## config.mk

```make
export PLATFORM = asap7
export DESIGN_NAME = hazard_fwd_unit_flat
export DESIGN_NICKNAME = d
export VERILOG_FILES = /design/src/rtl/hazard_fwd_unit_pkg.sv /design/src/rtl/hazard_fwd_unit_if.sv /design/src/rtl/hazard_fwd_unit_fwd_mux.sv /design/src/rtl/hazard_fwd_unit.sv /design/src/flat_wrapper.sv
export SDC_FILE = /design/constraint.sdc
export NUM_CORES = 1
export LEC_CHECK = 0
export ABC_AREA = 1
export BUFFER_PORTS_ARGS = -buffer_cell BUFx2_ASAP7_75t_R
export CORE_MARGIN = 2
export CORE_UTILIZATION = 36
export CORNER = BC
export DETAILED_ROUTE_END_ITERATION = 8
export PLACE_DENSITY_LB_ADDON = 0.12
export SYNTH_ARGS = -nofsm -noshare
export SYNTH_HDL_FRONTEND = slang
export SYNTH_HIERARCHICAL = 1
export SYNTH_MINIMUM_KEEP_SIZE = 0
export SYNTH_SLANG_ARGS = --single-unit
```

## constraint.sdc

```tcl
# times in ps, capacitances in fF
create_clock -name clk -period 582 [get_ports clk]
set_clock_uncertainty 5 [all_clocks]
set_input_delay 87.3 -clock clk [delete_from_list [all_inputs] [get_ports clk]]
set_output_delay 87.3 -clock clk [all_outputs]
set_load 5 [all_outputs]
```

## src/rtl/hazard_fwd_unit_pkg.sv

```systemverilog
// Shared types for the hazard/forwarding unit: scoreboard entry, select encoding, match helper.
// Entry fields are sized to the supported maxima so one struct serves every legal parameter set.
package hazard_pkg;

   localparam int MAX_REG_W = 8;
   localparam int MAX_SRC   = 4;
   localparam int SEL_W     = 4;
   localparam logic [SEL_W-1:0] FWD_RF = '0;

   typedef struct packed {
      logic                               valid;
      logic                               we;
      logic                               is_load;
      logic [MAX_REG_W-1:0]               dst;
      logic [MAX_SRC-1:0][MAX_REG_W-1:0]  src;
      logic [MAX_SRC-1:0]                 src_used;
   } sb_entry_t;

   // Register 0 never matches, so a zero source always reads the register file.
   function automatic logic src_match(input sb_entry_t p, input logic [MAX_REG_W-1:0] src,
                                      input logic used);
      return p.valid & p.we & used & (p.dst == src) & (p.dst != '0);
   endfunction

endpackage

```

## src/rtl/hazard_fwd_unit_if.sv

```systemverilog
// Pipeline-facing bundle of the hazard/forwarding unit: ID operands, stage results, EX operands, counters.
// master = pipeline side, slave = hazard unit.
interface hazard_fwd_unit_if #(
   parameter int XLEN    = 32,
   parameter int REG_W   = 5,
   parameter int DEPTH   = 3,
   parameter int NUM_SRC = 2,
   parameter int CNT_W   = 32
);
   import hazard_pkg::*;

   logic                       id_valid;
   logic [NUM_SRC*REG_W-1:0]   id_src;
   logic [NUM_SRC-1:0]         id_src_used;
   logic [REG_W-1:0]           id_dst;
   logic                       id_we;
   logic                       id_is_load;
   logic                       flush;
   logic [DEPTH*XLEN-1:0]      stage_data;
   logic [NUM_SRC*XLEN-1:0]    ex_rf_data;
   logic                       clr_cnt;
   logic                       stall;
   logic [NUM_SRC*XLEN-1:0]    ex_fwd_data;
   logic [NUM_SRC*SEL_W-1:0]   ex_fwd_sel;
   logic                       hazard_err;
   logic [CNT_W-1:0]           stall_cnt;
   logic [CNT_W-1:0]           flush_cnt;
   logic [CNT_W-1:0]           fwd_cnt;

   modport master (
      output id_valid, id_src, id_src_used, id_dst, id_we, id_is_load,
             flush, stage_data, ex_rf_data, clr_cnt,
      input  stall, ex_fwd_data, ex_fwd_sel, hazard_err, stall_cnt, flush_cnt, fwd_cnt
   );

   modport slave (
      input  id_valid, id_src, id_src_used, id_dst, id_we, id_is_load,
             flush, stage_data, ex_rf_data, clr_cnt,
      output stall, ex_fwd_data, ex_fwd_sel, hazard_err, stall_cnt, flush_cnt, fwd_cnt
   );

endinterface

```

## src/rtl/hazard_fwd_unit_fwd_mux.sv

```systemverilog
// One EX operand: lowest-index producer in stages 1..DEPTH-1 wins, else register-file data.
// Purely combinational; err flags a pick whose load data is not yet available.
module fwd_mux
   import hazard_pkg::*;
#(
   parameter int XLEN     = 32,
   parameter int DEPTH    = 3,
   parameter int LOAD_RDY = 2
) (
   input  sb_entry_t [DEPTH-1:0]  sb,
   input  logic [MAX_REG_W-1:0]   src,
   input  logic                   src_used,
   input  logic [DEPTH*XLEN-1:0]  stage_data,
   input  logic [XLEN-1:0]        rf_data,
   output logic [XLEN-1:0]        fwd_data,
   output logic [SEL_W-1:0]       fwd_sel,
   output logic                   err
);

   logic found;

   always_comb begin
      fwd_data = rf_data;
      fwd_sel  = FWD_RF;
      err      = 1'b0;
      found    = 1'b0;
      for (int k = 1; k < DEPTH; k++) begin
         if (!found && src_match(sb[k], src, src_used)) begin
            found    = 1'b1;
            fwd_data = stage_data[k*XLEN +: XLEN];
            fwd_sel  = SEL_W'(k);
            err      = sb[k].is_load && (k < LOAD_RDY);
         end
      end
   end

endmodule

```

## src/rtl/hazard_fwd_unit.sv

```systemverilog
// Load-use stall and EX operand forwarding driven by a shadow scoreboard of in-flight destinations.
// Stall and forwarding are combinational; scoreboard and saturating event counters update each edge.
module hazard_fwd_unit
   import hazard_pkg::*;
#(
   parameter int XLEN     = 32,
   parameter int REG_W    = 5,
   parameter int DEPTH    = 3,
   parameter int NUM_SRC  = 2,
   parameter int LOAD_RDY = 2,
   parameter int CNT_W    = 32
) (
   input logic               clk,
   input logic               rst_n,
   hazard_fwd_unit_if.slave  bus
);

   sb_entry_t [DEPTH-1:0]     sb_q, sb_d;
   sb_entry_t                 id_ent;
   logic                      load_hit;
   logic                      stall;
   logic                      insert;
   logic [NUM_SRC*XLEN-1:0]   fwd_data;
   logic [NUM_SRC*SEL_W-1:0]  fwd_sel;
   logic [NUM_SRC-1:0]        err_vec;
   logic                      fwd_any;
   logic [CNT_W-1:0]          stall_cnt_q, stall_cnt_d;
   logic [CNT_W-1:0]          flush_cnt_q, flush_cnt_d;
   logic [CNT_W-1:0]          fwd_cnt_q, fwd_cnt_d;

   always_comb begin
      id_ent                   = '0;
      id_ent.valid             = 1'b1;
      id_ent.we                = bus.id_we;
      id_ent.is_load           = bus.id_is_load;
      id_ent.dst[REG_W-1:0]    = bus.id_dst;
      for (int i = 0; i < NUM_SRC; i++) begin
         id_ent.src[i][REG_W-1:0] = bus.id_src[i*REG_W +: REG_W];
         id_ent.src_used[i]       = bus.id_src_used[i];
      end
   end

   // A load is usable only once it reaches stage LOAD_RDY, so stall while it would be reached too early.
   always_comb begin
      load_hit = 1'b0;
      for (int s = 0; s < DEPTH; s++) begin
         for (int i = 0; i < NUM_SRC; i++) begin
            if ((s + 1 < LOAD_RDY) && sb_q[s].is_load &&
                src_match(sb_q[s], id_ent.src[i], id_ent.src_used[i]))
               load_hit = 1'b1;
         end
      end
   end

   assign stall  = bus.id_valid & ~bus.flush & load_hit;
   assign insert = bus.id_valid & ~stall & ~bus.flush;

   always_comb begin
      sb_d[0] = insert ? id_ent : '0;
      for (int k = 1; k < DEPTH; k++)
         sb_d[k] = sb_q[k-1];
   end

   always_ff @(posedge clk or negedge rst_n) begin
      if (!rst_n)
         sb_q <= '0;
      else
         sb_q <= sb_d;
   end

   for (genvar i = 0; i < NUM_SRC; i++) begin : g_src
      fwd_mux #(
         .XLEN     (XLEN),
         .DEPTH    (DEPTH),
         .LOAD_RDY (LOAD_RDY)
      ) u_fwd_mux (
         .sb         (sb_q),
         .src        (sb_q[0].src[i]),
         .src_used   (sb_q[0].src_used[i]),
         .stage_data (bus.stage_data),
         .rf_data    (bus.ex_rf_data[i*XLEN +: XLEN]),
         .fwd_data   (fwd_data[i*XLEN +: XLEN]),
         .fwd_sel    (fwd_sel[i*SEL_W +: SEL_W]),
         .err        (err_vec[i])
      );
   end

   assign fwd_any = sb_q[0].valid & (|fwd_sel);

   always_comb begin
      stall_cnt_d = stall_cnt_q;
      flush_cnt_d = flush_cnt_q;
      fwd_cnt_d   = fwd_cnt_q;
      if (bus.clr_cnt) begin
         stall_cnt_d = '0;
         flush_cnt_d = '0;
         fwd_cnt_d   = '0;
      end else begin
         if (stall && (stall_cnt_q != '1))
            stall_cnt_d = stall_cnt_q + 1'b1;
         if (bus.flush && (flush_cnt_q != '1))
            flush_cnt_d = flush_cnt_q + 1'b1;
         if (fwd_any && (fwd_cnt_q != '1))
            fwd_cnt_d = fwd_cnt_q + 1'b1;
      end
   end

   always_ff @(posedge clk or negedge rst_n) begin
      if (!rst_n) begin
         stall_cnt_q <= '0;
         flush_cnt_q <= '0;
         fwd_cnt_q   <= '0;
      end else begin
         stall_cnt_q <= stall_cnt_d;
         flush_cnt_q <= flush_cnt_d;
         fwd_cnt_q   <= fwd_cnt_d;
      end
   end

   assign bus.stall       = stall;
   assign bus.ex_fwd_data = fwd_data;
   assign bus.ex_fwd_sel  = fwd_sel;
   assign bus.hazard_err  = |err_vec;
   assign bus.stall_cnt   = stall_cnt_q;
   assign bus.flush_cnt   = flush_cnt_q;
   assign bus.fwd_cnt     = fwd_cnt_q;

endmodule

```

## src/flat_wrapper.sv

```systemverilog
// flat-port wrapper written by rule: the top's interface ports become plain ports
module hazard_fwd_unit_flat import hazard_pkg::*;
#(
   parameter int XLEN     = 32,
   parameter int REG_W    = 5,
   parameter int DEPTH    = 3,
   parameter int NUM_SRC  = 2,
   parameter int LOAD_RDY = 2,
   parameter int CNT_W    = 32
)
  (clk, rst_n, bus_id_valid, bus_id_src, bus_id_src_used, bus_id_dst, bus_id_we, bus_id_is_load, bus_flush, bus_stage_data, bus_ex_rf_data, bus_clr_cnt, bus_stall, bus_ex_fwd_data, bus_ex_fwd_sel, bus_hazard_err, bus_stall_cnt, bus_flush_cnt, bus_fwd_cnt);
  hazard_fwd_unit_if #(.XLEN(XLEN), .REG_W(REG_W), .DEPTH(DEPTH), .NUM_SRC(NUM_SRC), .CNT_W(CNT_W)) bus_i ();
  input logic clk;
  input logic rst_n;
  input wire logic [$bits(bus_i.id_valid)-1:0] bus_id_valid;
  input wire logic [$bits(bus_i.id_src)-1:0] bus_id_src;
  input wire logic [$bits(bus_i.id_src_used)-1:0] bus_id_src_used;
  input wire logic [$bits(bus_i.id_dst)-1:0] bus_id_dst;
  input wire logic [$bits(bus_i.id_we)-1:0] bus_id_we;
  input wire logic [$bits(bus_i.id_is_load)-1:0] bus_id_is_load;
  input wire logic [$bits(bus_i.flush)-1:0] bus_flush;
  input wire logic [$bits(bus_i.stage_data)-1:0] bus_stage_data;
  input wire logic [$bits(bus_i.ex_rf_data)-1:0] bus_ex_rf_data;
  input wire logic [$bits(bus_i.clr_cnt)-1:0] bus_clr_cnt;
  output wire logic [$bits(bus_i.stall)-1:0] bus_stall;
  output wire logic [$bits(bus_i.ex_fwd_data)-1:0] bus_ex_fwd_data;
  output wire logic [$bits(bus_i.ex_fwd_sel)-1:0] bus_ex_fwd_sel;
  output wire logic [$bits(bus_i.hazard_err)-1:0] bus_hazard_err;
  output wire logic [$bits(bus_i.stall_cnt)-1:0] bus_stall_cnt;
  output wire logic [$bits(bus_i.flush_cnt)-1:0] bus_flush_cnt;
  output wire logic [$bits(bus_i.fwd_cnt)-1:0] bus_fwd_cnt;
  assign bus_i.id_valid = bus_id_valid;
  assign bus_i.id_src = bus_id_src;
  assign bus_i.id_src_used = bus_id_src_used;
  assign bus_i.id_dst = bus_id_dst;
  assign bus_i.id_we = bus_id_we;
  assign bus_i.id_is_load = bus_id_is_load;
  assign bus_i.flush = bus_flush;
  assign bus_i.stage_data = bus_stage_data;
  assign bus_i.ex_rf_data = bus_ex_rf_data;
  assign bus_i.clr_cnt = bus_clr_cnt;
  assign bus_stall = bus_i.stall;
  assign bus_ex_fwd_data = bus_i.ex_fwd_data;
  assign bus_ex_fwd_sel = bus_i.ex_fwd_sel;
  assign bus_hazard_err = bus_i.hazard_err;
  assign bus_stall_cnt = bus_i.stall_cnt;
  assign bus_flush_cnt = bus_i.flush_cnt;
  assign bus_fwd_cnt = bus_i.fwd_cnt;
  hazard_fwd_unit #(.XLEN(XLEN), .REG_W(REG_W), .DEPTH(DEPTH), .NUM_SRC(NUM_SRC), .LOAD_RDY(LOAD_RDY), .CNT_W(CNT_W)) u_core (.clk(clk), .rst_n(rst_n), .bus(bus_i));
endmodule
```

## asap7_excerpts/config.mk

```make
# Some lines of asap7/config.mk
# A value set with ?= is a default, which the design's own settings replace.
export DONT_USE_CELLS          = *x1p*_ASAP7* *xp*_ASAP7*
export DONT_USE_CELLS          += SDF* ICG*
export IO_PLACER_H             ?= M4
export IO_PLACER_V             ?= M5
export MIN_ROUTING_LAYER       ?= M2
export MIN_CLK_ROUTING_LAYER   ?= M4
export MAX_ROUTING_LAYER       ?= M7
```

## asap7_excerpts/tech.lef

```lef
# Some lines of asap7/lef/asap7_tech_1x_201209.lef
LAYER M2
  TYPE ROUTING ;
  DIRECTION HORIZONTAL ;
  WIDTH 0.018 ;
  PITCH 0.045 0.036 ;
END M2
LAYER M3
  TYPE ROUTING ;
  DIRECTION VERTICAL ;
  PITCH 0.036 ;
  WIDTH 0.018 ;
END M3
LAYER M4
  TYPE ROUTING ;
  DIRECTION HORIZONTAL ;
  PITCH 0.048 ;
  WIDTH 0.024 ;
END M4
LAYER M5
  TYPE ROUTING ;
  DIRECTION VERTICAL ;
  PITCH 0.048 ;
  WIDTH 0.024 ;
END M5
LAYER M6
  TYPE ROUTING ;
  DIRECTION HORIZONTAL ;
  PITCH 0.064 ;
  WIDTH 0.032 ;
END M6
LAYER M7
  TYPE ROUTING ;
  DIRECTION VERTICAL ;
  PITCH 0.064 ;
  WIDTH 0.032 ;
  TYPE ROUTING ;
  DIRECTION VERTICAL ;
END M7
# Some lines of asap7/lef/asap7sc7p5t_28_R_1x_220121a.lef
SITE asap7sc7p5t
  CLASS CORE ;
  SIZE 0.054 BY 0.270 ;
END asap7sc7p5t
```

## asap7_excerpts/setRC.tcl

```tcl
# Some lines of asap7/setRC.tcl
# Resistance in kohm and capacitance in fF, per um of wire. Final timing uses extracted values instead.
set_layer_rc -layer M2 -resistance 4.62311E-02 -capacitance 1.84542E-01
set_layer_rc -layer M3 -resistance 3.63251E-02 -capacitance 1.53955E-01
set_layer_rc -layer M4 -resistance 2.03083E-02 -capacitance 1.89434E-01
set_layer_rc -layer M5 -resistance 1.93005E-02 -capacitance 1.71593E-01
set_layer_rc -layer M6 -resistance 1.18619E-02 -capacitance 1.76146E-01
set_layer_rc -layer M7 -resistance 1.25311E-02 -capacitance 1.47030E-01
set_wire_rc -signal -resistance 3.23151E-02 -capacitance 1.73323E-01
set_wire_rc -clock -resistance 5.13971E-02 -capacitance 1.44549E-01
```

## asap7_excerpts/cells.lib

```liberty
/* An excerpt, not the whole library; the values are those that the flow read. It holds, for a
   selection of cell families, the type with the most instances after synthesis of run 1. It also
   covers part of the worst setup path after layout of run 1. Delay tables are given for some arcs
   of that path, cut to the rows and columns near its slews and loads. Further tables are examples,
   with their first few index points only. Units and nominal conditions, the same in each file, are
   given once. Everything else is left out. */
/* asap7/lib/NLDM/asap7sc7p5t_INVBUF_RVT_FF_nldm_220122.lib.gz */
library (asap7sc7p5t_INVBUF_RVT_FF_nldm_211120) {
  delay_model : table_lookup;
  capacitive_load_unit (1,ff);
  leakage_power_unit : "1pW";
  time_unit : "1ps";
  voltage_unit : "1V";
  nom_temperature : 0;
  nom_voltage : 0.77;
  operating_conditions (PVT_0P77V_0C) {
    process : 1;
    temperature : 0;
    voltage : 0.77;
  }
  lu_table_template (delay_template_7x7_x1) {
    variable_1 : input_net_transition;
    variable_2 : total_output_net_capacitance;
  }
  cell (BUFx6f_ASAP7_75t_R) {
    area : 0.1458;
    pin (Y) {
      direction : output;
      function : "A";
      timing () {
        related_pin : "A";
        timing_sense : positive_unate;
        timing_type : combinational;
        cell_fall (delay_template_7x7_x1) {
          index_1 ("40, 80, 160");
          index_2 ("23.04, 46.08, 92.16");
          values ( \
            "30.38, 39.6808, 57.9089", \
            "37.1106, 46.4456, 64.7215", \
            "46.4533, 55.8543, 74.0139" \
          );
        }
      }
    }
    pin (A) {
      direction : input;
      capacitance : 1.33316;
    }
  }
  cell (INVx1_ASAP7_75t_R) {
    area : 0.04374;
    leakage_power () {
      value : 32.6162;
    }
    pin (Y) {
      direction : output;
      function : "!A";
    }
    pin (A) {
      direction : input;
      capacitance : 0.683716;
    }
  }
  cell (INVx4_ASAP7_75t_R) {
    area : 0.08748;
    pin (Y) {
      direction : output;
      function : "!A";
      timing () {
        related_pin : "A";
        timing_sense : negative_unate;
        timing_type : combinational;
        cell_fall (delay_template_7x7_x1) {
          index_1 ("10, 20, 40");
          index_2 ("46.08, 92.16");
          values ( \
            "31.5197, 58.4424", \
            "34.5798, 61.6014", \
            "41.056, 68.0348" \
          );
        }
      }
    }
    pin (A) {
      direction : input;
      capacitance : 2.5933;
    }
  }
}
/* asap7/lib/NLDM/asap7sc7p5t_OA_RVT_FF_nldm_211120.lib.gz */
library (asap7sc7p5t_OA_RVT_FF_nldm_211120) {
  lu_table_template (delay_template_7x7_x1) {
    variable_1 : input_net_transition;
    variable_2 : total_output_net_capacitance;
  }
  cell (OAI21x1_ASAP7_75t_R) {
    area : 0.11664;
    leakage_power () {
      value : 91.5746;
    }
    pin (Y) {
      direction : output;
      function : "(!A1 * !A2) + (!B)";
      timing () {
        related_pin : "A1";
        timing_sense : negative_unate;
        timing_type : combinational;
        cell_rise (delay_template_7x7_x1) {
          index_1 ("40, 80");
          index_2 ("1.44, 2.88, 5.76");
          values ( \
            "18.0923, 23.2044, 31.831", \
            "23.8258, 30.5066, 41.588" \
          );
        }
      }
    }
    pin (A1) {
      direction : input;
      capacitance : 1.23921;
    }
    pin (A2) {
      direction : input;
      capacitance : 1.07892;
    }
    pin (B) {
      direction : input;
      capacitance : 1.37889;
    }
  }
}
/* asap7/lib/NLDM/asap7sc7p5t_SIMPLE_RVT_FF_nldm_211120.lib.gz */
library (asap7sc7p5t_SIMPLE_RVT_FF_nldm_250407) {
  lu_table_template (delay_template_7x7) {
    variable_1 : input_net_transition;
    variable_2 : total_output_net_capacitance;
  }
  cell (NAND2x1_ASAP7_75t_R) {
    area : 0.08748;
    cell_leakage_power : 73.0228;
    leakage_power () {
      value : 73.0228;
    }
    pin (Y) {
      direction : output;
      function : "(!A) + (!B)";
      timing () {
        related_pin : "A";
        timing_sense : negative_unate;
        timing_type : combinational;
        cell_rise (delay_template_7x7) {
          index_1 ("5, 10, 20");
          index_2 ("0.72, 1.44");
          values ( \
            "7.75494, 9.7572", \
            "9.39398, 11.4082", \
            "12.2943, 14.6909" \
          );
        }
      }
    }
    pin (A) {
      direction : input;
      capacitance : 1.07898;
    }
    pin (B) {
      direction : input;
      capacitance : 1.08055;
    }
  }
  cell (NOR2x1_ASAP7_75t_R) {
    area : 0.08748;
    cell_leakage_power : 45.8729;
    leakage_power () {
      value : 45.8729;
    }
    pin (Y) {
      direction : output;
      function : "(!A * !B)";
      timing () {
        related_pin : "A";
        timing_sense : negative_unate;
        timing_type : combinational;
        cell_fall (delay_template_7x7) {
          index_1 ("10, 20, 40, 80, 160");
          index_2 ("0.72, 1.44, 2.88");
          values ( \
            "8.47459, 10.2766, 13.7406", \
            "10.7685, 13.0528, 16.8839", \
            "13.8616, 16.8677, 21.8466", \
            "18.0619, 21.9238, 28.4973", \
            "23.8376, 28.8276, 37.3514" \
          );
        }
      }
    }
    pin (A) {
      direction : input;
      capacitance : 1.08944;
    }
    pin (B) {
      direction : input;
      capacitance : 1.10419;
    }
  }
}
/* asap7/lib/NLDM/asap7sc7p5t_SEQ_RVT_FF_nldm_220123.lib */
library (asap7sc7p5t_SEQ_RVT_FF_nldm_220123) {
  power_lut_template (passive_power_template_7x1) {
    variable_1 : input_transition_time;
  }
  cell (DFFASRHQNx1_ASAP7_75t_R) {
    area : 0.37908;
    leakage_power () {
      value : 190.671;
    }
    pin (QN) {
      direction : output;
      function : "IQN";
    }
    pin (CLK) {
      direction : input;
      capacitance : 0.503152;
      internal_power () {
        when : "(!D * !RESETN * !SETN * !QN)";
        rise_power (passive_power_template_7x1) {
          index_1 ("5, 10");
          values ( \
            "0.3345, 0.32966" \
          );
        }
      }
    }
    pin (D) {
      direction : input;
      capacitance : 0.623429;
    }
    pin (RESETN) {
      direction : input;
      capacitance : 0.802909;
    }
    pin (SETN) {
      direction : input;
      capacitance : 1.16446;
    }
    ff (IQN,IQNN) {
      clear : "!SETN";
      clocked_on : "CLK";
      next_state : "!D";
      preset : "!RESETN";
    }
  }
}
```

**Word level (Yosys, flattened, before mapping)**

Index checks and enable logic that the tools add are counted.

- RAM bits: 0
- ROM bits: 0
- Bits in latches: 0
- Logic and storage cells: 97
- Flip-flop bits (word level): 146
- Memories kept: 0
- Output and inout bits: 170

- Shift operators: 0
- Mux-type cells: 23
- Div/mod/pow operators: 0
- Add/sub/neg operators: 3
- Multiply operators: 0
- Magnitude comparators: 0
- Reduce and logical (&&, ||, !) cells: 17
- Bitwise logic cells: 28
- Eq/ne operators: 9

Operators with widths:

| cell | count |
|---|---|
| 32-bit two-way mux | 10 |
| 32-bit by 1-bit adder with 32-bit output (second input constant) | 3 |
| 32-bit inequality test (second input constant) | 3 |
| 47-bit two-way mux | 1 |
| 8-bit equality test | 4 |
| 1-bit bitwise AND | 26 |
| 8-bit nonzero test | 3 |
| 8-bit by 5-bit equality test with 1-bit output | 2 |
| 1-bit two-way mux | 10 |
| 8-bit OR reduction | 1 |
| 1-bit logical AND | 7 |
| 2-bit nonzero test | 3 |
| 2-bit two-way mux | 2 |
| 1-bit logical NOT | 2 |
| 1-bit inverter | 2 |
| 2-bit OR reduction | 1 |

**Depth between registers and ports, before layout**

Gate-level depths: netlist of run 1.

- Depth after elaboration: 13
- Gate-level depth with buffers: 16
- Gate-level depth less buffers: 15

**Cells and area by module**

Netlist of run 1, hierarchy kept.

Modules (own cells, without submodules):

| module | cells each | seq. area each (µm²) | times used | area each (µm²) |
|---|---|---|---|---|
| hazard_fwd_unit | 1005 | 59.136 | 1 | 136.236 |
| fwd_mux | 305 | 0.000 | 2 | 37.748 |

**Least setup slack after synthesis of run 1**

Ideal clock, no wire load.

- Kind: flip-flop to flip-flop
- Start point: register u_core.sb_q (netlist bit u_core/sb_d[130])
- End point: register u_core.fwd_cnt_q[10] (netlist: u_core/bus.fwd_cnt[10])
- Path slack: 191.8 ps
- Cell stages (with the launch flop): 17
- Clock period less this slack: 390.2 ps
- Path buffers: 2
- Data arrival time: 369.7 ps
- Setup time: 15.5 ps
- Cells stage by stage: DFFASRHQNx1 > INVx1 > NOR2x1 > NAND2x1 > NOR2x1 > NOR2x2 > INVx4 > BUFx2 > NOR2x1 > AOI211x1 > OR4x1 > OAI21x1 > AOI21x1 > NOR2x2 > INVx3 > BUFx6f > OAI21x1

- Longest elaborated chain between the ends: 11

Ends and longest elaborated chain:

| what | RTL line | source |
|---|---|---|
| start: declaration | hazard_fwd_unit.sv:18 | `sb_entry_t [DEPTH-1:0] sb_q, sb_d;` |
| start signal: assignment | hazard_fwd_unit.sv:66 | `sb_q <= '0;` |
| start signal: assignment | hazard_fwd_unit.sv:68 | `sb_q <= sb_d;` |
| 8-bit equality test | hazard_fwd_unit_pkg.sv:22 | `return p.valid & p.we & used & (p.dst == src) & (p.dst != '0);` |
| 1-bit bitwise AND | hazard_fwd_unit_pkg.sv:22 |  |
| 1-bit bitwise AND * | hazard_fwd_unit_pkg.sv:22 |  |
| 1-bit two-way mux | hazard_fwd_unit_fwd_mux.sv:28 | `if (!found && src_match(sb[k], src, src_used)) begin` |
| 1-bit logical NOT | hazard_fwd_unit_fwd_mux.sv:28 |  |
| 1-bit logical AND | hazard_fwd_unit_fwd_mux.sv:28 |  |
| 2-bit two-way mux * | hazard_fwd_unit_fwd_mux.sv:28 |  |
| via bus_ex_fwd_sel[4] | flat_wrapper.sv:27 | `output wire logic [$bits(bus_i.ex_fwd_sel)-1:0] bus_ex_fwd_sel;` |
| 8-bit OR reduction * | hazard_fwd_unit.sv:88 | `assign fwd_any = sb_q[0].valid & (\|fwd_sel);` |
| 1-bit bitwise AND * | hazard_fwd_unit.sv:88 |  |
| 1-bit logical AND * | hazard_fwd_unit.sv:103 | `if (fwd_any && (fwd_cnt_q != '1))` |
| 2-bit nonzero test (no source line) * | - |  |
| end signal: assignment | hazard_fwd_unit.sv:116 | `fwd_cnt_q <= fwd_cnt_d;` |
| end: declaration | hazard_fwd_unit.sv:29 | `logic [CNT_W-1:0] fwd_cnt_q, fwd_cnt_d;` |

The timed path passes the listed nets; every way through them passes the cells marked *.
A chain may end at the register's enable or synchronous reset.

**Worst setup path in the final report of run 1**

- Start point: register u_core.sb_q (netlist bit u_core/sb_d[130])
- End point: output bus_ex_fwd_data[52]

- Longest elaborated chain between the ends: 7

Ends and longest elaborated chain:

| what | RTL line | source |
|---|---|---|
| 8-bit equality test | hazard_fwd_unit_pkg.sv:22 |  |
| 1-bit bitwise AND | hazard_fwd_unit_pkg.sv:22 |  |
| 1-bit bitwise AND * | hazard_fwd_unit_pkg.sv:22 |  |
| 1-bit two-way mux | hazard_fwd_unit_fwd_mux.sv:28 |  |
| 1-bit logical NOT | hazard_fwd_unit_fwd_mux.sv:28 |  |
| 1-bit logical AND | hazard_fwd_unit_fwd_mux.sv:28 |  |
| 32-bit two-way mux * | hazard_fwd_unit_fwd_mux.sv:28 |  |
| end: declaration | flat_wrapper.sv:26 | `output wire logic [$bits(bus_i.ex_fwd_data)-1:0] bus_ex_fwd_data;` |

Mark *: on every way between the ends. The rest lies on a longest branch, timed or not.

**The excerpt's cells in the synthesized netlist of run 1**

Instances and area:

| cell type | count | total area (µm²) |
|---|---|---|
| INVx1 | 224 | 9.798 |
| NAND2x1 | 218 | 19.071 |
| NOR2x1 | 165 | 14.434 |
| DFFASRHQNx1 | 156 | 59.136 |
| OAI21x1 | 127 | 14.813 |
| INVx4 | 2 | 0.175 |
| BUFx6f | 1 | 0.146 |
| other types (29) | 722 | 94.158 |
| all cells | 1615 | 211.731 |

**Worst setup path after layout of run 1, arc by arc**

With extracted wires. A load is pins plus wire; the timer also models wire resistance, so a delay can differ from the table's value at that load.

- Kind: flip-flop to output port
- Launch clock arrival: 57.1 ps

Arcs:

| cell type | pins | edges | wire delay to the input (ps) | slew at the input (ps) | output load (fF) | cell delay (ps) | arrival at the output (ps) |
|---|---|---|---|---|---|---|---|
| DFFASRHQNx1 | CLK -> QN | rise -> fall | 0.0 | 8.9 | 0.81 | 38.2 | 95.3 |
| INVx1 | A -> Y | fall -> rise | 0.0 | 14.7 | 7.75 | 26.4 | 121.8 |
| NOR2x1 | A -> Y | rise -> fall | 0.8 | 50.5 | 1.15 | 16.9 | 139.5 |
| NAND2x1 | A -> Y | fall -> rise | 0.1 | 18.3 | 1.24 | 13.5 | 153.1 |
| NOR2x1 | A -> Y | rise -> fall | 0.1 | 14.7 | 2.31 | 13.7 | 166.9 |
| NOR2x2 | B -> Y | fall -> rise | 0.2 | 17.1 | 3.81 | 12.5 | 179.6 |
| INVx4 | A -> Y | rise -> fall | 0.7 | 17.5 | 50.98 | 21.1 | 201.3 |
| OAI21x1 | A1 -> Y | fall -> rise | 3.4 | 78.5 | 3.12 | 31.1 | 235.7 |
| NOR2x2 | B -> Y | rise -> fall | 0.2 | 38.2 | 33.04 | 50.5 | 286.5 |
| BUFx6f | A -> Y | fall -> fall | 2.7 | 96.3 | 42.71 | 39.4 | 328.6 |
| NOR2x2 | A -> Y | fall -> rise | 17.1 | 69.1 | 2.38 | 15.7 | 361.4 |
| NOR2x2 | B -> Y | rise -> fall | 0.3 | 19.0 | 1.20 | 8.3 | 370.0 |
| BUFx2 | A -> Y | fall -> fall | 0.1 | 13.3 | 6.09 | 21.8 | 391.9 |

- Data arrival time: 393.2 ps
- Data required time: 489.7 ps
- Path slack: 96.5 ps

==> results.json, run 1 <==
{
  "run_status": "completed",
  "fin_setup_tns_ps": 0,
  "avgRoutedWirePerCell_um": 2.46,
  "mostFrequentLayoutCells": "BUFx2_ASAP7_75t_R, NAND2x1_ASAP7_75t_R, INVx1_ASAP7_75t_R",
  "number_of_cell_instances_on_the_worst_register_to_register_path": 14,
  "cp_cell_sequence": "INVx1 -> NOR2x1 -> NAND2x1 -> NOR2x1 -> NOR2x2 -> INVx4 -> OAI21x1 -> NOR2x2 -> BUFx6f -> NOR2x2 -> NOR2x2 -> BUFx2",
  "clock_tree_from_tritoncts": "done",
  "hold_viol": 0,
  "chipHeight_um": 27.6,
  "tritoncts_sink_count": 131,
  "cts_hold_buf": 0,
  "worst-endpoint-arrival_ps": 393,
  "seq_power_share_pct": 21.2,
  "grt_max_degree": 83,
  "fin_crit_ps": 485,
  "clk_pin_slew_ps": 9,
  "boundaryPins": 354,
  "layout_worst_path_cycle_share_pct": 83.4,
  "ctsRootBufferMaster": "BUFx8_ASAP7_75t_R",
  "final_core_utilization_pct": 44.0,
  "grt_setup_unrepaired": "no",
  "power_density_nw_per_um2": 4070,
  "die_width_um": 27.6,
  "comb_power_share_pct": 24.8,
  "grt_use_total_pct": 8.49,
  "power.switching_uw": 335,
  "critical_path.slowest_cell": "NOR2x2_ASAP7_75t_R",
  "routabilityCongestion": 0.561,
  "cts.repair_timing.setup_buffer_count": 0,
  "drt_drc_violations_left": 0,
  "synthesis.area_per_instance_um2": 0.129,
  "worst_slew_pin_slew_ps": 218,
  "firstDrtPassIters": 4,
  "timing.critical_path.fanout_max": 34,
  "rows": 86,
  "grt_first_pass_wirelength_um": 8160,
  "layout.nets": 2222,
  "timing.critical_path.from_type": "flip-flop",
  "slew-limit-headroom_pct": 31.8,
  "port_buffers": 317,
  "number_of_cells_on_the_worst_hold_path": 1,
  "vias_per_cell": 6.63,
  "timing.fmax_ghz": 2.06,
  "clock_latency_ps": 61,
  "finalSetupViolations": 0,
  "layout.cells.most_common": "BUFx2_ASAP7_75t_R",
  "slew_viol_final": 0,
  "areaGrowthSynthToFinish_pct": 19.6,
  "hold_ws_ps": 26.9,
  "synth_cells": 1565,
  "worst-setup-path-type": "reg2out",
  "worst-endpoint-required_ps": 490,
  "max_stage_delay_ps": 51,
  "dr_total_vias": 14700,
  "ctsHtreeMaxLevel": 4,
  "power_report.internal_total_uw": 644,
  "clockBufferDepth": 2,
  "total_cts_buffers": 17,
  "yosysWarnings": 35,
  "core_um2": 547,
  "detail_route.iter0.violations": 222,
  "grt_pass1_vias": 13700,
  "power.ir.vdd_worst_uv": 2920,
  "static-leakage-power_nw": 133,
  "power_frac_clock_pct": 53.9,
  "hold_path_class": "reg2reg",
  "number_of_max_cap_violations": 0,
  "global_route.overflow_total": 0,
  "power_after_layout_uw": 979,
  "route.final.wire_length_um": 5480,
  "timing.critical_path.mode_cell": "NOR2x2_ASAP7_75t_R",
  "netlist_area_um2": 201,
  "postRouteAntennaNets": 0,
  "initial_core_util_pct": 36.8,
  "cts_resized": 0,
  "die_area_um2": 764,
  "drive_above_1_share_pct": 31.6,
  "power_switching_share_pct": 34.2,
  "worstSetupEndpointType": "output port",
  "total_half_perimeter_wirelength_after_legalization_and_detailed_placement_um": 4310,
  "n_antenna_cell": 0
}
==> state kept, by name, indices dropped and copies added (netlist names) <==
name and cells:
u_core/bus.flush_cnt 32, u_core/bus.fwd_cnt 32, u_core/bus.stall_cnt 32, u_core/sb_d 28, u_core/sb_q 7
==> worst max-delay path: cells and delay by family, from the launching register on <==
family,cells,cell delay [ps]
DFF,1,38
and+or+nand+nor,7,131
AOI/OAI and AO/OA,1,31
buffers and inverters,4,109
==> final timing paths <==
path                                             from                                   to  slack, ps
hold / removal             u_core/sb_d[139]$_DFF_PN0_           u_core/sb_q[139]$_DFF_PN0_         27
max in group asynchronous                       rst_n            u_core/sb_d[63]$_DFF_PN0_        393
setup / recovery           u_core/sb_d[130]$_DFF_PN0_                  bus_ex_fwd_data[52]         97
setup reg to reg           u_core/sb_d[130]$_DFF_PN0_    u_core/bus.fwd_cnt[4]$_DFFE_PN0P_        179
hold reg to reg            u_core/sb_d[139]$_DFF_PN0_           u_core/sb_q[139]$_DFF_PN0_         27
min in group asynchronous                       rst_n  u_core/bus.flush_cnt[8]$_DFFE_PN0P_         53
==> metrics by stage <==
step                      instances  cell area [um2]  setup WS, ps
after floorplan                1760              210           192
after global placement         2190              233           138
after detailed placement       2191              233           154
after CTS                      2223              241          91.1
after global routing           2223              241          77.1
final                          2223              241          96.5
==> power by group through the flow <==
| stage | clock network [mW] | registers [mW] | logic (mW) |
|---|---|---|---|
| after floorplan | 0 | 0.211 | 0.179 |
| after global placement | 0 | 0.212 | 0.243 |
| after detailed placement | 0 | 0.212 | 0.244 |
| after CTS | 0.537 | 0.208 | 0.244 |
| after global routing | 0.548 | 0.208 | 0.255 |
| final | 0.528 | 0.208 | 0.243 |
==> area by class of cell <==
type | count | area, um2
Multi-Input combinational cell | 1143 | 135
Clock buffer | 28 | 7.38
Clock inverter | 4 | 0.335
Tap cell | 172 | 5.02
Timing Repair Buffer | 337 | 25.2
Tie cell | 199 | 8.70
Fill cell | 2955 | 306
Inverter | 209 | 9.37
Sequential cell | 131 | 49.7
==> layer usage <==
metal	part of all wire (%)	wire [um]	track usage (%)
M7	0	0	0
M6	0	0	0
M5	2.7	146	1.82
M4	11	609	4.20
M3	45	2470	16.0
M2	41	2250	19.5
Note: power is estimated with default switching activity, not from simulation.
==> inputs of run 2 (changes only) <==
==> constraint.sdc (replaced) <==
# times in ps, capacitances in fF
create_clock -name clk -period 450 [get_ports clk]
set_clock_uncertainty 5 [all_clocks]
set_input_delay 67.5 -clock clk [delete_from_list [all_inputs] [get_ports clk]]
set_output_delay 67.5 -clock clk [all_outputs]
set_load 5 [all_outputs]
==> results.json, run 2 (synthesized netlist as in run 1, its figures left out) <==
{
  "number_of_cell_instances_on_the_worst_register_to_register_path": 12,
  "power_frac_clock_pct": 52.3,
  "detail_route.iter0.violations": 215,
  "global_route.overflow_total": 0,
  "static-leakage-power_nw": 133,
  "wirelength_m2_um": 2300,
  "chipHeight_um": 27.6,
  "fin_crit_ps": 424,
  "slew_viol_final": 0,
  "core_um2": 547,
  "drt_drc_violations_left": 0,
  "ctsRootBufferMaster": "BUFx8_ASAP7_75t_R",
  "n_antenna_cell": 0,
  "cts_resized": 0,
  "seq_power_share_pct": 21.9,
  "hold_path_class": "in2async",
  "grt_first_pass_wirelength_um": 8230,
  "vias_per_cell": 6.63,
  "worst_slew_pin_slew_ps": 163,
  "crit-reg2reg-capture": "u_core/bus.fwd_cnt[30]$_DFFE_PN0P_",
  "avgRoutedWirePerCell_um": 2.47,
  "critical_path.slowest_cell": "BUFx3_ASAP7_75t_R",
  "power_report.internal_total_uw": 795,
  "clock_tree_from_tritoncts": "done",
  "total_half_perimeter_wirelength_after_legalization_and_detailed_placement_um": 4320,
  "cts.repair_timing.setup_buffer_count": 0,
  "worstPathBufferInverterCount": 4,
  "boundaryPins": 354,
  "finalSetupViolations": 0,
  "layout_worst_path_cycle_share_pct": 94.2,
  "timing.critical_path.from_type": "flip-flop",
  "mostFrequentLayoutCells": "BUFx2_ASAP7_75t_R, NAND2x1_ASAP7_75t_R, INVx1_ASAP7_75t_R",
  "timing.critical_path.fanout_max": 32,
  "worstSetupEndpointType": "output port",
  "m3WireLength_um": 2490,
  "grt_setup_unrepaired": "no",
  "grt_pass1_vias": 13600,
  "layout_setup_ws_ps": 26.1,
  "die_width_um": 27.6,
  "comb_power_share_pct": 25.8,
  "tritoncts_sink_count": 131,
  "clk_pin_slew_ps": 9,
  "area_of_the_multi_input_gates_um2": 135,
  "power_switching_share_pct": 35.3,
  "rows": 86,
  "initial_core_util_pct": 36.8,
  "power.ir.vdd_worst_uv": 3360,
  "max_stage_delay_ps": 52,
  "crit-reg2reg-launch": "u_core/sb_d[134]$_DFF_PN0_",
  "layout.nets": 2229,
  "grt_max_degree": 52,
  "layout.area.seq_um2": 49.7,
  "firstDrtPassIters": 4,
  "place_ws_ps": 78.1,
  "power_density_nw_per_um2": 5110,
  "worst-setup-path-type": "reg2out",
  "placed_cells": 2198,
  "number_of_max_cap_violations": 0,
  "postRouteAntennaNets": 0,
  "timing.fmax_ghz": 2.36,
  "slew-limit-headroom_pct": 49.0,
  "ctsHtreeMaxLevel": 4,
  "worst-r2r-setup-slack_ps": 80,
  "grt_use_total_pct": 8.57,
  "clock_latency_ps": 64,
  "worst-endpoint-arrival_ps": 351,
  "areaGrowthSynthToFinish_pct": 19.7,
  "fin_setup_tns_ps": 0,
  "hold_viol": 0,
  "cts_hold_buf": 0,
  "worst-endpoint-required_ps": 378,
  "drive_above_1_share_pct": 31.8,
  "power.switching_uw": 433,
  "hold_ws_ps": 10.4,
  "layout.cells.most_common": "BUFx2_ASAP7_75t_R",
  "die_area_um2": 764,
  "port_buffers": 317,
  "total_cts_buffers": 17,
  "route.final.wire_length_um": 5510,
  "routabilityCongestion": 0.561,
  "num-fill-cells": 2969,
  "critical-path-top-delay-family": "buffers and inverters",
  "finalNonFillerCells": 2230,
  "cp_cell_sequence": "INVx1 -> NOR2x1 -> NAND2x1 -> NOR2x1 -> NOR2x2 -> INVx4 -> OAI21x1 -> BUFx3 -> NOR3x1 -> NOR2x2 -> BUFx2",
  "final_core_utilization_pct": 44.0,
  "clockBufferDepth": 2,
  "run_status": "completed",
  "dr_total_vias": 14800,
  "routed-wl-m4_um": 576
}
-- run 2: changes by cell type in the layout (fill, tap and decap cells not counted), sizes merged --
cell,before,now
BUF,365,370
INV,213,215
-- run 2: per-layer routing --
| metal | track usage (%) | part of all wire (%) |
|---|---|---|
| M4 | 3.77 | 10 |
| M2 | 20.1 | 42 |
| M5 | 1.84 | 2.4 |
| M3 | 16.2 | 45 |
| M6 | 0 | 0 |
| M7 | 0 | 0 |
-- run 2: final cells by class --
| cell class | instances | share of cell area (%) |
|---|---|---|
| flip-flops and latches | 131 | 20.6 |
| tie cells | 199 | 3.62 |
| inverters | 209 | 3.89 |
| well taps | 172 | 2.08 |
| clock buffers | 26 | 2.80 |
| clock inverters | 6 | 0.200 |
| multi-input cells | 1143 | 56.0 |
| repair buffers | 344 | 10.8 |
-- run 2: through the flow --
| step | power (mW) | area, um2 |
|---|---|---|
| finish | 1.23 | 241 |
| global route | 1.27 | 241 |
| CTS | 1.24 | 241 |
| detailed placement | 0.592 | 233 |
| global placement | 0.590 | 233 |
| floorplan | 0.505 | 210 |
-- run 2: worst reg2reg max path, stage delays in order, from the launching register on --
cell,delay (ps)
DFFASRHQNx1_ASAP7_75t_R,38
INVx1_ASAP7_75t_R,27
XNOR2x2_ASAP7_75t_R,33
NAND2x1_ASAP7_75t_R,10
NOR2x1_ASAP7_75t_R,12
NAND2x2_ASAP7_75t_R,12
NOR2x1_ASAP7_75t_R,16
AOI211x1_ASAP7_75t_R,18
OR4x1_ASAP7_75t_R,19
OAI21x1_ASAP7_75t_R,17
AOI21x1_ASAP7_75t_R,49
NAND2x1_ASAP7_75t_R,64
OAI22x1_ASAP7_75t_R,32
-- run 2: worst max-delay path by stage --
stage	startpoint	endpoint	slack, ps	depth (start not counted)
2_1_floorplan	u_core/sb_d[130]$_DFF_PN0_	u_core/bus.fwd_cnt[10]$_DFFE_PN0P_	60	16
3_3_place_gp	u_core/sb_d[134]$_DFF_PN0_	u_core/bus.fwd_cnt[30]$_DFFE_PN0P_	81	12
3_5_place_dp	u_core/sb_d[134]$_DFF_PN0_	u_core/bus.fwd_cnt[30]$_DFFE_PN0P_	78	12
4_1_cts	u_core/sb_d[130]$_DFF_PN0_	bus_ex_fwd_data[25]	38	11
5_1_grt	u_core/sb_d[130]$_DFF_PN0_	bus_ex_fwd_data[25]	15	11
6_report	u_core/sb_d[130]$_DFF_PN0_	bus_ex_fwd_data[25]	26	11
-- run 2: power by group through the flow --
stage	combinational [mW]	clock [mW]	sequential (mW)
2_1_floorplan	0.232	0	0.273
3_3_place_gp	0.316	0	0.274
3_5_place_dp	0.318	0	0.274
4_1_cts	0.318	0.653	0.269
5_1_grt	0.331	0.670	0.269
6_report	0.317	0.643	0.269
==> inputs of run 3 (changes only) <==
--- a/config.mk
+++ b/config.mk
@@ -12,6 +12,7 @@
 export CORNER = BC
 export DETAILED_ROUTE_END_ITERATION = 8
 export PLACE_DENSITY_LB_ADDON = 0.12
+export REMOVE_ABC_BUFFERS = 1
 export SYNTH_ARGS = -nofsm -noshare
 export SYNTH_HDL_FRONTEND = slang
 export SYNTH_HIERARCHICAL = 1
==> results.json, run 3 (synthesized netlist as in run 1, its figures left out) <==
{
  "run_status": "completed",
  "grt_first_pass_wirelength_um": 8140,
  "grt_pass1_vias": 13700,
  "n_antenna_cell": 0,
  "worst-r2r-setup-slack_ps": 71,
  "power.switching_uw": 444,
  "slew_viol_final": 0,
  "areaGrowthSynthToFinish_pct": 19.7,
  "comb_power_share_pct": 25.7,
  "firstDrtPassIters": 4,
  "layout_worst_path_cycle_share_pct": 95.9,
  "timing.fmax_ghz": 2.32,
  "worstSetupEndpointType": "output port",
  "global_route.overflow_total": 0,
  "postLayoutCellArea_um2": 241,
  "initial_core_util_pct": 36.8,
  "route.final.wire_length_um": 5420,
  "fin_crit_ps": 432,
  "layout.cells.most_common": "BUFx2_ASAP7_75t_R",
  "cts_hold_buf": 0,
  "hold_path_class": "in2async",
  "hold_ws_ps": 3.97,
  "cp_cell_sequence": "INVx1 -> XNOR2x2 -> NAND2x1 -> NOR2x1 -> NAND2x2 -> OAI21x1 -> BUFx3 -> NOR3x1 -> NOR2x2 -> BUFx2",
  "power_frac_clock_pct": 52.4,
  "worst-endpoint-arrival_ps": 359,
  "crit-reg2reg-capture": "u_core/bus.fwd_cnt[6]$_DFFE_PN0P_",
  "timing.critical_path.fanout_max": 32,
  "hold_viol": 0,
  "ctsHtreeMaxLevel": 4,
  "fin_setup_tns_ps": 0,
  "postRouteAntennaNets": 0,
  "cts_resized": 0,
  "port_buffers": 317,
  "core_um2": 547,
  "die_width_um": 27.6,
  "clockBufferDepth": 2,
  "chipHeight_um": 27.6,
  "number_of_cell_instances_on_the_worst_register_to_register_path": 14,
  "critical_path_depth": 10,
  "final_core_utilization_pct": 44.0,
  "routabilityCongestion": 0.554,
  "grt_setup_unrepaired": "no",
  "power_after_layout_mw": 1.23,
  "clk_pin_slew_ps": 10,
  "layout_setup_ws_ps": 18.3,
  "boundaryPins": 354,
  "worstPathBufferInverterCount": 3,
  "critical-path-top-delay-family": "buffers and inverters",
  "timing.critical_path.from_type": "flip-flop",
  "dr_total_vias": 14600,
  "total_cts_buffers": 17,
  "critical_path.slowest_cell": "BUFx3_ASAP7_75t_R",
  "grt_use_total_pct": 8.43,
  "ctsRootBufferMaster": "BUFx8_ASAP7_75t_R",
  "rows": 86,
  "drive_above_1_share_pct": 31.8,
  "place_ws_ps": 74.4,
  "mostFrequentLayoutCells": "BUFx2_ASAP7_75t_R, NAND2x1_ASAP7_75t_R, INVx1_ASAP7_75t_R",
  "worst-endpoint-required_ps": 378,
  "clock_latency_ps": 68,
  "detail_route.iter0.violations": 215,
  "drt_drc_violations_left": 0,
  "power_switching_share_pct": 36.1,
  "slew-limit-headroom_pct": 37.1,
  "total_half_perimeter_wirelength_after_legalization_and_detailed_placement_um": 4190,
  "post_dp_cell_area_um2": 234,
  "power_report.internal_total_uw": 785,
  "max_stage_delay_ps": 54,
  "die_area_um2": 764,
  "placed_cells": 2197,
  "grt_max_degree": 57,
  "clock_tree_from_tritoncts": "done",
  "worst-setup-path-type": "reg2out",
  "finalSetupViolations": 0,
  "worst_slew_pin_slew_ps": 201,
  "layout.nets": 2228,
  "avgRoutedWirePerCell_um": 2.43,
  "finalNonFillerCells": 2229,
  "crit_path_start": "u_core/sb_d[134]$_DFF_PN0_",
  "tritoncts_sink_count": 131,
  "vias_per_cell": 6.57,
  "power.ir.vdd_worst_uv": 3570,
  "power_density_nw_per_um2": 5100,
  "seq_power_share_pct": 21.9,
  "static-leakage-power_nw": 133,
  "crit-reg2reg-launch": "u_core/sb_d[134]$_DFF_PN0_",
  "cts.repair_timing.setup_buffer_count": 0,
  "crit_path_end": "bus_ex_fwd_data[13]",
  "number_of_max_cap_violations": 0
}
==> run 3: cell types whose count changed in the layout (fill, tap and decap cells not counted), sizes merged <==
cell,previous run,this run
INV,215,219
BUF,370,365
==> run 3: how the worst min path moves through the flow <==
stage / endpoint / slack [ps] / cells past startpoint
5_1_grt: u_core/bus.flush_cnt[5]$_DFFE_PN0P_ / 7 / 1
3_3_place_gp: u_core/sb_d[139]$_DFF_PN0_ / 30 / 1
6_report: u_core/bus.flush_cnt[4]$_DFFE_PN0P_ / 4 / 1
2_1_floorplan: u_core/sb_d[138]$_DFF_PN0_ / 29 / 1
4_1_cts: u_core/sb_d[84]$_DFF_PN0_ / 6 / 2
3_5_place_dp: u_core/sb_q[140]$_DFF_PN0_ / 30 / 1
==> run 3: layout make-up <==
| cell class | instances | area (um2) |
|---|---|---|
| well taps | 172 | 5.02 |
| clock inverters | 10 | 0.831 |
| repair buffers | 343 | 25.9 |
| clock buffers | 22 | 6.36 |
| inverters | 209 | 9.37 |
| fillers | 2955 | 306 |
| multi-input cells | 1143 | 135 |
| flip-flops and latches | 131 | 49.7 |
| tie cells | 199 | 8.70 |
==> run 3: power by group through the flow <==
stage	clock, mW	sequential (mW)	combinational, mW
after floorplan	0	0.273	0.223
after global placement	0	0.274	0.317
after detailed placement	0	0.274	0.318
after CTS	0.656	0.269	0.318
after global routing	0.670	0.269	0.331
final	0.643	0.269	0.316
==> run 3: routing by layer <==
layer / GRT usage (%) / vias up / wire length, um
M1: - / 5720 / -
M2: 19.8 / 8081 / 2250
M3: 15.5 / 724 / 2410
M4: 3.86 / 121 / 584
M5: 2.16 / 0 / 167
M6: 0 / 0 / 0
M7: 0 / - / 0
